`src/rtl/loader_pkg.sv`:
```
// ============================================================================
// Module   : loader_pkg
// Purpose  : Shared states and framing constants for the program loader.
// Revision : 1.0 - initial release
// ============================================================================
`default_nettype none

package loader_pkg;

  localparam int LEN_BYTES  = 2;
  localparam int WORD_BYTES = 4;
  localparam int INSTR_W    = 32;
  localparam int BYTE_IDX_W = $clog2(WORD_BYTES);

  typedef enum logic [2:0] {
    ST_RX_LEN0 = 3'd0,
    ST_RX_LEN1 = 3'd1,
    ST_RX_WORD = 3'd2,
    ST_WRITE   = 3'd3,
    ST_RX_CSUM = 3'd4,
    ST_DONE    = 3'd5,
    ST_ERROR   = 3'd6
  } loader_state_t;

  // States in which the host link may transfer a byte.
  function automatic logic accepts_byte(input loader_state_t s);
    return (s == ST_RX_LEN0) || (s == ST_RX_LEN1) ||
           (s == ST_RX_WORD) || (s == ST_RX_CSUM);
  endfunction

endpackage

`default_nettype wire

```
`src/rtl/word_assembler.sv`:
```
// ============================================================================
// Module   : word_assembler
// Purpose  : Packs bytes LSB-first into one instruction word.
// Revision : 1.0 - initial release
// ============================================================================
`default_nettype none

module word_assembler
  import loader_pkg::*;
(
  input  logic               clk,
  input  logic               rst,
  input  logic               i_clear,
  input  logic               i_shift,
  input  logic [7:0]         i_byte,
  output logic [INSTR_W-1:0] o_word,
  output logic               o_last,
  output logic               o_full
);

  localparam logic [BYTE_IDX_W-1:0] c_LAST_IDX = BYTE_IDX_W'(WORD_BYTES - 1);

  logic [INSTR_W-1:0]    r_word;
  logic [BYTE_IDX_W-1:0] r_idx;
  logic                  r_full;

  // Each new byte enters at the top, so the first byte ends in bits [7:0].
  always_ff @(posedge clk or posedge rst) begin
    if (rst) begin
      r_word <= '0;
      r_idx  <= '0;
      r_full <= 1'b0;
    end else if (i_clear) begin
      r_word <= '0;
      r_idx  <= '0;
      r_full <= 1'b0;
    end else if (i_shift) begin
      r_word <= {i_byte, r_word[INSTR_W-1:8]};
      r_idx  <= r_idx + 1'b1;
      r_full <= (r_idx == c_LAST_IDX);
    end
  end

  assign o_word = r_word;
  assign o_last = (r_idx == c_LAST_IDX);
  assign o_full = r_full;

endmodule

`default_nettype wire

```
`src/rtl/program_loader.sv`:
```
// ============================================================================
// Module   : program_loader
// Purpose  : Receives a framed byte image, writes it to instruction memory and
//            releases the CPU once the checksum verifies.
// Revision : 1.0 - initial release
// ============================================================================
`default_nettype none

module program_loader
  import loader_pkg::*;
#(
  parameter int unsigned       ADDR_W    = 64,
  parameter logic [ADDR_W-1:0] BASE_ADDR = '0,
  parameter int unsigned       MAX_WORDS = 1024
) (
  input  logic               clk,
  input  logic               reset,
  input  logic               byte_valid,
  input  logic [7:0]         byte_data,
  output logic               byte_ready,
  input  logic               reload,
  output logic               imem_we,
  output logic [ADDR_W-1:0]  imem_addr,
  output logic [INSTR_W-1:0] imem_wdata,
  output logic               cpu_reset,
  output logic               done,
  output logic               error
);

  localparam int c_LEN_W = LEN_BYTES * 8;

  loader_state_t        r_state;
  loader_state_t        w_state_next;
  logic                 r_byte_ready;
  logic                 r_imem_we;
  logic [ADDR_W-1:0]    r_imem_addr;
  logic                 r_cpu_reset;
  logic                 r_done;
  logic                 r_error;
  logic [7:0]           r_csum;
  logic [c_LEN_W-1:0]   r_len;
  logic [c_LEN_W-1:0]   r_word_cnt;
  logic [c_LEN_W-1:0]   w_word_cnt_inc;
  logic [c_LEN_W-1:0]   w_len_full;
  logic                 w_accept;
  logic                 w_reload;
  logic [INSTR_W-1:0]   w_asm_word;
  logic                 w_asm_last;
  logic                 w_asm_full;

  assign w_accept       = byte_valid & r_byte_ready;
  assign w_reload       = reload & ((r_state == ST_DONE) | (r_state == ST_ERROR));
  assign w_word_cnt_inc = r_word_cnt + 1'b1;
  assign w_len_full     = {byte_data, r_len[7:0]};

  always_comb begin
    w_state_next = r_state;
    case (r_state)
      ST_RX_LEN0: if (w_accept) w_state_next = ST_RX_LEN1;
      ST_RX_LEN1: begin
        if (w_accept) begin
          if (32'(w_len_full) > 32'(MAX_WORDS)) w_state_next = ST_ERROR;
          else if (w_len_full == '0)            w_state_next = ST_RX_CSUM;
          else                                  w_state_next = ST_RX_WORD;
        end
      end
      ST_RX_WORD: if (w_accept && w_asm_last) w_state_next = ST_WRITE;
      ST_WRITE:   w_state_next = (w_word_cnt_inc == r_len) ? ST_RX_CSUM : ST_RX_WORD;
      ST_RX_CSUM: begin
        if (w_accept) w_state_next = (byte_data == r_csum) ? ST_DONE : ST_ERROR;
      end
      ST_DONE, ST_ERROR: if (w_reload) w_state_next = ST_RX_LEN0;
      default:    w_state_next = ST_RX_LEN0;
    endcase
  end

  // The assembler stays full only during WRITE, which is when it is emptied.
  word_assembler u_word_assembler (
    .clk     (clk),
    .rst     (reset),
    .i_clear (w_reload | w_asm_full),
    .i_shift (w_accept && (r_state == ST_RX_WORD)),
    .i_byte  (byte_data),
    .o_word  (w_asm_word),
    .o_last  (w_asm_last),
    .o_full  (w_asm_full)
  );

  always_ff @(posedge clk or posedge reset) begin
    if (reset) begin
      r_state      <= ST_RX_LEN0;
      r_byte_ready <= 1'b0;
      r_imem_we    <= 1'b0;
      r_imem_addr  <= BASE_ADDR;
      r_cpu_reset  <= 1'b1;
      r_done       <= 1'b0;
      r_error      <= 1'b0;
      r_csum       <= '0;
      r_len        <= '0;
      r_word_cnt   <= '0;
    end else begin
      r_state      <= w_state_next;
      r_byte_ready <= w_reload ? 1'b0 : accepts_byte(w_state_next);
      r_imem_we    <= (w_state_next == ST_WRITE);
      if (w_reload) begin
        r_imem_addr <= BASE_ADDR;
        r_cpu_reset <= 1'b1;
        r_done      <= 1'b0;
        r_error     <= 1'b0;
        r_csum      <= '0;
        r_len       <= '0;
        r_word_cnt  <= '0;
      end else begin
        if (w_accept && (r_state != ST_RX_CSUM)) r_csum <= r_csum ^ byte_data;
        if (w_accept && (r_state == ST_RX_LEN0)) r_len[7:0]  <= byte_data;
        if (w_accept && (r_state == ST_RX_LEN1)) r_len[15:8] <= byte_data;
        if (r_state == ST_WRITE) begin
          r_imem_addr <= r_imem_addr + ADDR_W'(WORD_BYTES);
          r_word_cnt  <= w_word_cnt_inc;
        end
        if ((r_state == ST_RX_CSUM) && (w_state_next == ST_DONE)) begin
          r_done      <= 1'b1;
          r_cpu_reset <= 1'b0;
        end
        if (w_state_next == ST_ERROR) r_error <= 1'b1;
      end
    end
  end

  assign byte_ready = r_byte_ready;
  assign imem_we    = r_imem_we;
  assign imem_addr  = r_imem_addr;
  assign imem_wdata = w_asm_word;
  assign cpu_reset  = r_cpu_reset;
  assign done       = r_done;
  assign error      = r_error;

endmodule

`default_nettype wire

```
`config.mk`:
```
export PLATFORM = ihp-sg13g2
export DESIGN_NAME = program_loader
export DESIGN_NICKNAME = d
export VERILOG_FILES = /design/src/rtl/loader_pkg.sv /design/src/rtl/word_assembler.sv /design/src/rtl/program_loader.sv
export SDC_FILE = /design/constraint.sdc
export NUM_CORES = 1
export LEC_CHECK = 0
export ABC_AREA = 1
export BUFFER_PORTS_ARGS = -buffer_cell sg13g2_buf_1
export CORE_ASPECT_RATIO = 1.5
export CORE_MARGIN = 20
export CORE_UTILIZATION = 62
export DETAILED_ROUTE_END_ITERATION = 7
export PLACE_DENSITY = 0.95
export SKIP_LAST_GASP = 1
export SYNTH_ARGS = -nofsm -noshare
export SYNTH_HDL_FRONTEND = slang
export SYNTH_SLANG_ARGS = --single-unit
```
`constraint.sdc`:
```
create_clock -name clk -period 6.4 [get_ports clk]
set_input_delay 0.32 -clock clk [delete_from_list [all_inputs] [get_ports clk]]
set_output_delay 0.32 -clock clk [all_outputs]
set_load 0.02 [all_outputs]
```
==> flow_metrics.env, run 1 <==
export IMPL_outcome="finished with violations"
export IMPL_violations="fanout limit"
export IMPL_firstDrtPassIters=5
export IMPL_io_buffers=110
export IMPL_crit_chain="nand2_1 -> nor3_2 -> nand4_1 -> nor3_2 -> nand3_1 -> nor3_2 -> nand3_1 -> nand2_1 -> nand2_1 -> nand2_1 -> nand2_1 -> nor2b_1 -> nand2_1 -> nand2_1 -> nand2_1 -> nand2_1 -> nand2_1 -> nor2_1"
export IMPL_hold_viol=0
export IMPL_pin_count=113
export IMPL_drt_iter0_markers=589
export IMPL_core_um2=20400
export IMPL_synth_seq_cells=145
export IMPL_fill_cells=770
export IMPL_die_h_um=217
export IMPL_vias_per_cell=6.54
export IMPL_cp_common_cell="nand2_1"
export IMPL_crit_slowest_cell="dfrbpq_1"
export IMPL_fin_crit_ns=2.62
export IMPL_initial_utilization=0.632
export IMPL_period_share=0.409
export IMPL_vias=6858
export IMPL_h_tree_depth=5
export IMPL_report_final_setup_viol=0
export IMPL_avgSynthCellArea_um2=15.2
export IMPL_critPathBufInv=0
export IMPL_hold_start="byte_data[4]"
export IMPL_drt_wl_total_um=29200
export IMPL_cp_start_kind="flop"
export IMPL_crit_required_ns=6.64
export IMPL_finClkSkew_ns=0.0130
export IMPL_yosysWarnings=1
export IMPL_max_stage_delay_ns=0.26
export IMPL_cts_repair_resized=0
export IMPL_fp_row_count=46
export IMPL_crit_type="reg -> reg"
export IMPL_rr_endpoint="byte_ready"
export IMPL_layout_setup_ws_ns=3.78
export IMPL_cts_buffers=49
export IMPL_cp_arrival_ns=2.85
export IMPL_remaining_drc_errors=0
export IMPL_wl_per_cell_um=27.8
export IMPL_gp_congestion=0.547
export IMPL_cts_num_sinks=145
export IMPL_holdPathStages=3
export IMPL_holdPathEnd="r_len[4]"
export IMPL_antennaDiodeCount=0
export IMPL_place_ws_ns=4.03
export IMPL_grtUsageTotal=0.117
export IMPL_reg2regPathDepth=18
export IMPL_end_kind="flop"
export IMPL_drive_above_1_share=0.0629
export IMPL_fanout_violations=1
export IMPL_reg2reg_from="r_word_cnt[0]"
export IMPL_cap_violations=0
export IMPL_clock_latency_ns=0.37
export IMPL_hp_class="in -> reg"
export IMPL_setup_tns_ns=0
export IMPL_cts_buffer_depth=3
export IMPL_cts_setup_buffers=0
export IMPL_maxSlewHeadroom=0.849
export IMPL_cts_tree="done"
export IMPL_yosysUniqueCellTypes=30
export IMPL_grt_max_degree=17
export IMPL_fmax_ghz=0.382
export IMPL_cp_top_family="simple AND/OR/NAND/NOR gates"
export IMPL_drv_slew=0
export IMPL_ys_seq_area_frac=0.550
export IMPL_tightest_slew_ns=0.378
export IMPL_synthCells=849
export IMPL_rsz0062_at_grt="no"
export IMPL_fin_nets=1048
export IMPL_ctsHoldBuffers=0
export IMPL_power_leakage_uw=0.433
export IMPL_grt_pass1_vias=6458
export IMPL_crit_fanout=6
export IMPL_dp_hpwl_um=20000
export IMPL_grt_antenna_before_repair=0
export IMPL_die_area_um2=34200
export IMPL_cts_root_buf="buf_8"
export IMPL_die_w_um=158
export IMPL_ant_nets=0
export IMPL_powerDensity_nw_per_um2=232
export IMPL_grt_remaining_overflow=0
export IMPL_syn_area_um2=12900
export IMPL_rrSetupSlack_ns=3.78
export IMPL_clkTransAtPathRegs_ns=0.03
export IMPL_n_tap_cell=0
export IMPL_irDropWorstVdd_v=0.00326
export IMPL_grt_pass1_wl_um=45400
export IMPL_area_growth_pct=19.8
## power by group
group,switching (µW),total (µW),internal [µW]
Combinational,505,742,237
Sequential,140,1760,1620
Clock,334,1080,747
## Yosys cell counts
master    instances  share of area
nand3_1          51          0.036
xor2_1           10          0.011
nand4_1          12          0.010
o21ai_1          94          0.066
or3_1             1        0.00098
and3_1            4         0.0039
nand2b_1          1        0.00070
a22oi_1           1        0.00084
nor2_1           71          0.040
nor3_1           43          0.030
nor3_2            5         0.0063
buf_1            29          0.016
or2_1             2         0.0014
nor2_2            6         0.0051
dfrbpq_1        145           0.55
buf_4             2         0.0022
nor2b_1          16          0.011
a21oi_1          37          0.026
nor2b_2           1        0.00098
inv_1           126          0.053
xnor2_1          19          0.021
nand2_2           3         0.0025
and2_1            3         0.0021
nand3b_1          5         0.0049
nor4_1            9         0.0076
tielo             1        0.00056
inv_4             1        0.00084
inv_2             1        0.00056
a221oi_1          6         0.0067
nand2_1         144          0.081
## cells by family after synthesis
group                  count (synthesis)  synth area share
AND/OR/NAND/NOR                      377             0.245
other                                  1          0.000562
flip-flops                           145             0.550
AO/OA/AOI/OAI                        138            0.0995
buffers and inverters                159            0.0730
XOR/XNOR                              29            0.0326
## through the flow
step | power (µW) | hold WS [ns] | std cells | cell area, µm² | utilization
global route | 3730 | 0.215 | 1049 | 15500 | 0.757
finish | 3590 | 0.226 | 1049 | 15500 | 0.757
global placement | 2430 | 0.276 | 985 | 13900 | 0.680
CTS | 3580 | 0.204 | 1049 | 15500 | 0.757
detailed placement | 2470 | 0.279 | 985 | 13900 | 0.680
floorplan | 2220 | 0.268 | 850 | 12900 | -
## worst register-to-register path, stage delays in order (launching register included)
cell      delay [ns]
dfrbpq_1        0.26
nand2_1         0.16
nor3_2          0.20
nand4_1         0.25
nor3_2          0.19
nand3_1         0.23
nor3_2          0.17
nand3_1         0.23
nand2_1         0.13
nand2_1         0.09
nand2_1         0.06
nand2_1         0.05
nor2b_1         0.09
nand2_1         0.07
nand2_1         0.04
nand2_1         0.07
nand2_1         0.07
nand2_1         0.06
nor2_1          0.08
## routing by layer
layer,vias up,GRT usage,wire [µm]
Metal1,3249,-,-
Metal2,3161,0.315,14900
Metal3,446,0.154,11200
Metal4,2,0.0137,3060
Metal5,-,0,11
## flip-flops by register name, summed over array words and instances (netlist names)
register	count
error	1
r_len	16
u_word_assembler.r_idx	2
byte_ready	1
imem_addr	62
imem_we	1
u_word_assembler.o_full	1
r_state	3
r_csum	8
u_word_assembler.o_word	32
r_word_cnt	16
cpu_reset	1
done	1
## final cells by class
class | instances | area, µm² | area share
Tie cell | 2 | 14.5 | 0.000938
Multi-Input combinational cell | 544 | 4870 | 0.314
Clock buffer | 49 | 1500 | 0.0972
Inverter | 128 | 704 | 0.0455
Sequential cell | 145 | 7100 | 0.459
Timing Repair Buffer | 166 | 1200 | 0.0778
Clock inverter | 15 | 81.6 | 0.00527
## worst max path at each step
stage               endpoint  slack (ns)  cells after the start     startpoint
2_1_floorplan     byte_ready        3.40                      1          reset
3_3_place_gp   imem_addr[62]        4.14                     20   imem_addr[2]
3_5_place_dp   imem_addr[56]        4.03                     19   imem_addr[3]
4_1_cts           byte_ready        3.81                     18  r_word_cnt[0]
5_1_grt           byte_ready        3.51                     18  r_word_cnt[0]
6_report          byte_ready        3.78                     18  r_word_cnt[0]
## layout by cell type (no fill, tap or decap), drive strengths merged, types with 19 or more instances in the layout
| cell | instances |
|---|---|
| nand3 | 51 |
| buf | 215 |
| nor2 | 77 |
| xnor2 | 19 |
| nand2 | 147 |
| nor3 | 48 |
| dfrbpq | 145 |
| o21ai | 94 |
| inv | 143 |
| a21oi | 37 |
No activity file was read; power rests on OpenSTA's default activity.
==> run 2: changes to the inputs <==
- ABC_AREA: 1 -> 0
- CORE_UTILIZATION: 62 -> 52
- PLACE_DENSITY: 0.95 -> 0.89
- clock period: 6.4 -> 2.1 ns (I/O delays scaled with it)
==> flow_metrics.env, run 2 <==
export IMPL_crit_fanout=7
export IMPL_grt_pass1_vias=6153
export IMPL_wl_metal4_um=1590
export IMPL_report_final_setup_viol=0
export IMPL_cts_setup_buffers=0
export IMPL_crit_start="r_word_cnt[1]"
export IMPL_cp_endpoint="error"
export IMPL_layout_setup_ws_ns=0.234
export IMPL_fin_crit_ns=1.87
export IMPL_period_share=0.888
export IMPL_crit_type="reg -> reg"
export IMPL_end_kind="flop"
export IMPL_synth_common_cells="145 x dfrbpq_1, 101 x nor2_1, 65 x nand2_1"
export IMPL_fin_nets=1004
export IMPL_drv_slew=0
export IMPL_drt_wl_total_um=26700
export IMPL_yosysWarnings=1
export IMPL_rr_endpoint="error"
export IMPL_cp_arrival_ns=2.09
export IMPL_die_w_um=173
export IMPL_antennaDiodeCount=0
export IMPL_grt_antenna_before_repair=0
export IMPL_synth_xor_area_frac=0.0918
export IMPL_cap_violations=0
export IMPL_tightest_slew_ns=0.420
export IMPL_cts_buffer_depth=3
export IMPL_place_ws_ns=0.279
export IMPL_fp_row_count=52
export IMPL_power_leakage_uw=0.732
export IMPL_initial_utilization=0.528
export IMPL_design_area_um2=16100
export IMPL_synth_mux_area_frac=0.0265
export IMPL_core_um2=26000
export IMPL_clock_latency_ns=0.37
export IMPL_crit_chain="nand3_1 -> buf_1 -> nor4_1 -> mux2_1 -> a22oi_1 -> nand4_1 -> a221oi_1"
export IMPL_synth_top_area_frac=0.516
export IMPL_area_growth_pct=17.3
export IMPL_violations="fanout limit"
export IMPL_synth_compound_area_frac=0.0807
export IMPL_dr_wl_metal3_um=10600
export IMPL_crit_slowest_cell="nor4_1"
export IMPL_max_stage_delay_ns=0.38
export IMPL_wl_per_cell_um=26.6
export IMPL_finClkSkew_ns=0.00756
export IMPL_cts_repair_resized=0
export IMPL_cts_buffers=49
export IMPL_rrSetupSlack_ns=0.23
export IMPL_n_tap_cell=0
export IMPL_cp_start_kind="flop"
export IMPL_synth_top_area_cell="dfrbpq_1"
export IMPL_reg2regPathDepth=7
export IMPL_vias_per_cell=6.34
export IMPL_dp_hpwl_um=20000
export IMPL_placed_area_um2=14500
export IMPL_die_area_um2=41300
export IMPL_mostFrequentLayoutCells="178 x buf_1, 145 x dfrbpq_1, 101 x nor2_1"
export IMPL_vias=6373
export IMPL_cts_num_sinks=145
export IMPL_synthCells=823
export IMPL_final_common_cell="buf_1"
export IMPL_gp_congestion=0.547
export IMPL_pin_count=113
export IMPL_synth_comb_area_leader="simple AND/OR/NAND/NOR gates"
export IMPL_die_h_um=239
export IMPL_fmax_ghz=0.536
export IMPL_grt_pass1_wl_um=42100
export IMPL_syn_area_um2=13800
export IMPL_synth_seq_cells=145
export IMPL_setup_tns_ns=0
export IMPL_drive_above_1_share=0.0597
export IMPL_grtUsageTotal=0.0877
export IMPL_drt_iter0_markers=545
export IMPL_irDropWorstVdd_v=0.00823
export IMPL_largest_register_ff_count=62
export IMPL_h_tree_depth=5
export IMPL_yosysUniqueCellTypes=33
export IMPL_io_buffers=110
export IMPL_hold_viol=0
export IMPL_grt_remaining_overflow=0
export IMPL_maxSlewHeadroom=0.832
export IMPL_remaining_drc_errors=0
export IMPL_outcome="finished with violations"
export IMPL_cts_root_buf="buf_8"
export IMPL_clkTransAtPathRegs_ns=0.03
export IMPL_wl_metal2_um=14600
export IMPL_powerDensity_nw_per_um2=693
export IMPL_yosysMostFrequentCell="dfrbpq_1"
export IMPL_reg2reg_from="r_word_cnt[1]"
export IMPL_fanout_violations=1
export IMPL_synthTopCellsByArea="dfrbpq_1 52%, nor2_1 5.3%, xnor2_1 4.9%, xor2_1 4.3%, nand2_1 3.4%"
export IMPL_crit_required_ns=2.32
export IMPL_hp_class="in -> reg"
export IMPL_synthFlopType="dfrbpq_1"
export IMPL_cts_tree="done"
export IMPL_grt_max_degree=17
export IMPL_avgSynthCellArea_um2=16.7
export IMPL_yosys_area_share_simple=0.225
export IMPL_ys_seq_area_frac=0.516
export IMPL_rsz0062_at_grt="no"
export IMPL_firstDrtPassIters=4
export IMPL_ant_nets=0
## run 2: cells by family (layout without fill, tap and decap cells)
group,count (synthesis),in the layout
AND/OR/NAND/NOR,343,343
other,1,2
XOR/XNOR,87,87
AO/OA/AOI/OAI,112,112
buffers and inverters,116,297
flip-flops,145,145
multiplexers,19,19
## run 2: per-stage QoR
stage,cells,total power [µW],hold slack [ns],util
global placement,940,7810,0.292,0.559
detailed placement,940,7930,0.299,0.559
global route,1005,11700,0.0117,0.620
finish,1005,11200,0.0363,0.620
floorplan,824,7130,0.282,-
CTS,1004,11200,0.000517,0.619
## run 2: worst min-delay path by stage
stage / start / end / cells after the start
floorplan: cpu_reset / cpu_reset / 2
global placement: cpu_reset / cpu_reset / 2
detailed placement: u_word_assembler.r_idx[1] / u_word_assembler.o_full / 1
CTS: reset / imem_addr[11] / 2
global route: byte_data[7] / u_word_assembler.o_word[31] / 3
finish: byte_data[7] / u_word_assembler.o_word[31] / 3
## run 2: layout make-up
cell class | count | area, µm²
multi-input cells | 561 | 5830
clock inverters | 15 | 81.6
tie cells | 2 | 14.5
flip-flops and latches | 145 | 7100
clock buffers | 49 | 1500
repair buffers | 181 | 1330
inverters | 52 | 285
fillers | 1237 | 9890
## run 2: where the power goes
group	switching (µW)	total [µW]	internal, µW
sequential	590	5570	4990
combinational	1440	2370	934
clock	960	3240	2280
total	2990	11200	8200
## run 2: repair_timing
item / CTS / global route
hold endpoints to repair: 0 / 3
setup endpoints to repair: 0 / 0
hold buffers: 0 / 1
## run 2: layer usage
layer   part of all wire  GRT usage
Metal2              0.54      0.240
Metal3              0.40      0.120
Metal4             0.059    0.00657
Metal5          0.000075          0
## run 2: critical path: cells and delay by family (launching register included)
kind	cells	cell delay, ns
AOI/OAI and AO/OA	2	0.24
buffers and inverters	1	0.15
muxes	1	0.26
DFF	1	0.25
and+or+nand+nor	3	0.81
==> run 3: changes to the inputs <==
- REMOVE_ABC_BUFFERS: unset -> 1
==> flow_metrics.env, run 3 (synthesis gave the netlist of run 2 again) <==
export IMPL_hold_viol=0
export IMPL_holdWs_ns=0.0367
export IMPL_area_growth_pct=17.7
export IMPL_grt_remaining_overflow=0
export IMPL_rrSetupSlack_ns=0.27
export IMPL_power_leakage_uw=0.730
export IMPL_dr_wl_metal3_um=10300
export IMPL_hp_class="in -> reg"
export IMPL_cap_violations=0
export IMPL_grt_pass1_vias=6469
export IMPL_placed_area_um2=14600
export IMPL_violations="fanout limit"
export IMPL_grt_pass1_wl_um=44600
export IMPL_gp_congestion=0.521
export IMPL_maxSlewHeadroom=0.820
export IMPL_largest_register_ff_count=62
export IMPL_hold_start="byte_data[6]"
export IMPL_die_w_um=173
export IMPL_irDropWorstVdd_v=0.00805
export IMPL_grtUsageTotal=0.0924
export IMPL_ant_nets=0
export IMPL_end_kind="flop"
export IMPL_dp_cells=944
export IMPL_fp_row_count=52
export IMPL_wl_metal4_um=2090
export IMPL_drv_slew=0
export IMPL_drt_iter0_markers=564
export IMPL_period_share=0.873
export IMPL_vias_per_cell=6.61
export IMPL_io_buffers=110
export IMPL_die_area_um2=41300
export IMPL_crit_type="reg -> reg"
export IMPL_design_area_um2=16200
export IMPL_antennaDiodeCount=0
export IMPL_max_stage_delay_ns=0.33
export IMPL_dp_hpwl_um=19700
export IMPL_grt_antenna_before_repair=0
export IMPL_cts_buffers=49
export IMPL_fanout_violations=1
export IMPL_finalPower_uw=11300
export IMPL_h_tree_depth=5
export IMPL_clkTransAtPathRegs_ns=0.03
export IMPL_fin_nets=1010
export IMPL_wl_per_cell_um=27.7
export IMPL_crit_required_ns=2.34
export IMPL_tightest_slew_ns=0.451
export IMPL_die_h_um=239
export IMPL_outcome="finished with violations"
export IMPL_cp_start_kind="flop"
export IMPL_n_tap_cell=0
export IMPL_drive_above_1_share=0.0603
export IMPL_cp_arrival_ns=2.07
export IMPL_core_um2=26000
export IMPL_reg2reg_from="imem_addr[9]"
export IMPL_finClkSkew_ns=0.00766
export IMPL_pin_count=113
export IMPL_highest_layer="Metal5"
export IMPL_final_cells=1011
export IMPL_mostFrequentLayoutCells="182 x buf_1, 145 x dfrbpq_1, 101 x nor2_1"
export IMPL_fin_crit_ns=1.83
export IMPL_grt_max_degree=17
export IMPL_fmax_ghz=0.546
export IMPL_crit_chain="nand4_1 -> nor4_2 -> and4_1 -> buf_1 -> nand3_1 -> xor2_1 -> nor2_1"
export IMPL_holdPathEnd="r_len[14]"
export IMPL_layout_setup_ws_ns=0.267
export IMPL_crit_slowest_cell="nor4_2"
export IMPL_rsz0062_at_grt="no"
export IMPL_cts_repair_resized=0
export IMPL_firstDrtPassIters=4
export IMPL_cts_root_buf="buf_8"
export IMPL_cts_num_sinks=145
export IMPL_crit_fanout=8
export IMPL_drt_wl_total_um=28000
export IMPL_reg2regPathDepth=7
export IMPL_final_common_cell="buf_1"
export IMPL_wl_metal2_um=15500
export IMPL_clock_latency_ns=0.37
export IMPL_cp_top_family="simple AND/OR/NAND/NOR gates"
export IMPL_report_final_setup_viol=0
export IMPL_initial_utilization=0.528
export IMPL_cts_tree="done"
export IMPL_cts_buffer_depth=3
export IMPL_place_ws_ns=0.227
export IMPL_powerDensity_nw_per_um2=696
export IMPL_remaining_drc_errors=0
export IMPL_vias=6681
export IMPL_critPathBufInv=1
export IMPL_rr_endpoint="imem_addr[42]"
export IMPL_holdPathStages=3
## run 3: stage by stage
stage               setup TNS, ns  utilization
finish                          0        0.622
detailed placement              0        0.560
CTS                             0        0.621
global route                    0        0.622
floorplan                 -169.42            -
global placement                0        0.560
## run 3: per-layer routing
metal / vias to the layer above / track usage
Metal5: - / 0
Metal4: 5 / 0.00701
Metal3: 322 / 0.118
Metal2: 3088 / 0.265
Metal1: 3266 / -
## run 3: worst max-delay path by stage
stage                  from                         end  slack, ns  depth (start not counted)
2_1_floorplan    r_state[1]  u_word_assembler.o_word[0]      -1.01                          5
3_3_place_gp     r_state[1]               imem_addr[55]       0.36                          6
3_5_place_dp     r_state[1]               imem_addr[55]       0.23                          6
4_1_cts          r_state[1]               imem_addr[55]       0.23                          6
5_1_grt        imem_addr[6]               imem_addr[42]       0.12                          7
6_report       imem_addr[9]               imem_addr[42]       0.27                          7
## run 3: layout make-up
cell class / count / area (µm²)
clock buffer: 49 / 1500
clock inverter: 15 / 81.6
fill: 1215 / 9850
inverter: 52 / 283
multi-input combinational: 561 / 5830
sequential: 145 / 7100
tie: 2 / 14.5
timing repair buffer: 187 / 1370
## run 3: repair_timing
action	CTS	global route
setup buffers	0	2
setup endpoints to repair	0	1
endpoints found under the hold margin	1	0
hold buffers	1	0
## run 3: worst min-delay path, stage by stage
cell and delay (ns):
buf_1 0.13, nand2_1 0.06, a21oi_1 0.06
## run 3: where the power goes
group / internal [µW] / switching [µW] / total [µW]
clock: 2280 / 1000 / 3280
combinational: 943 / 1470 / 2410
sequential: 4980 / 599 / 5580
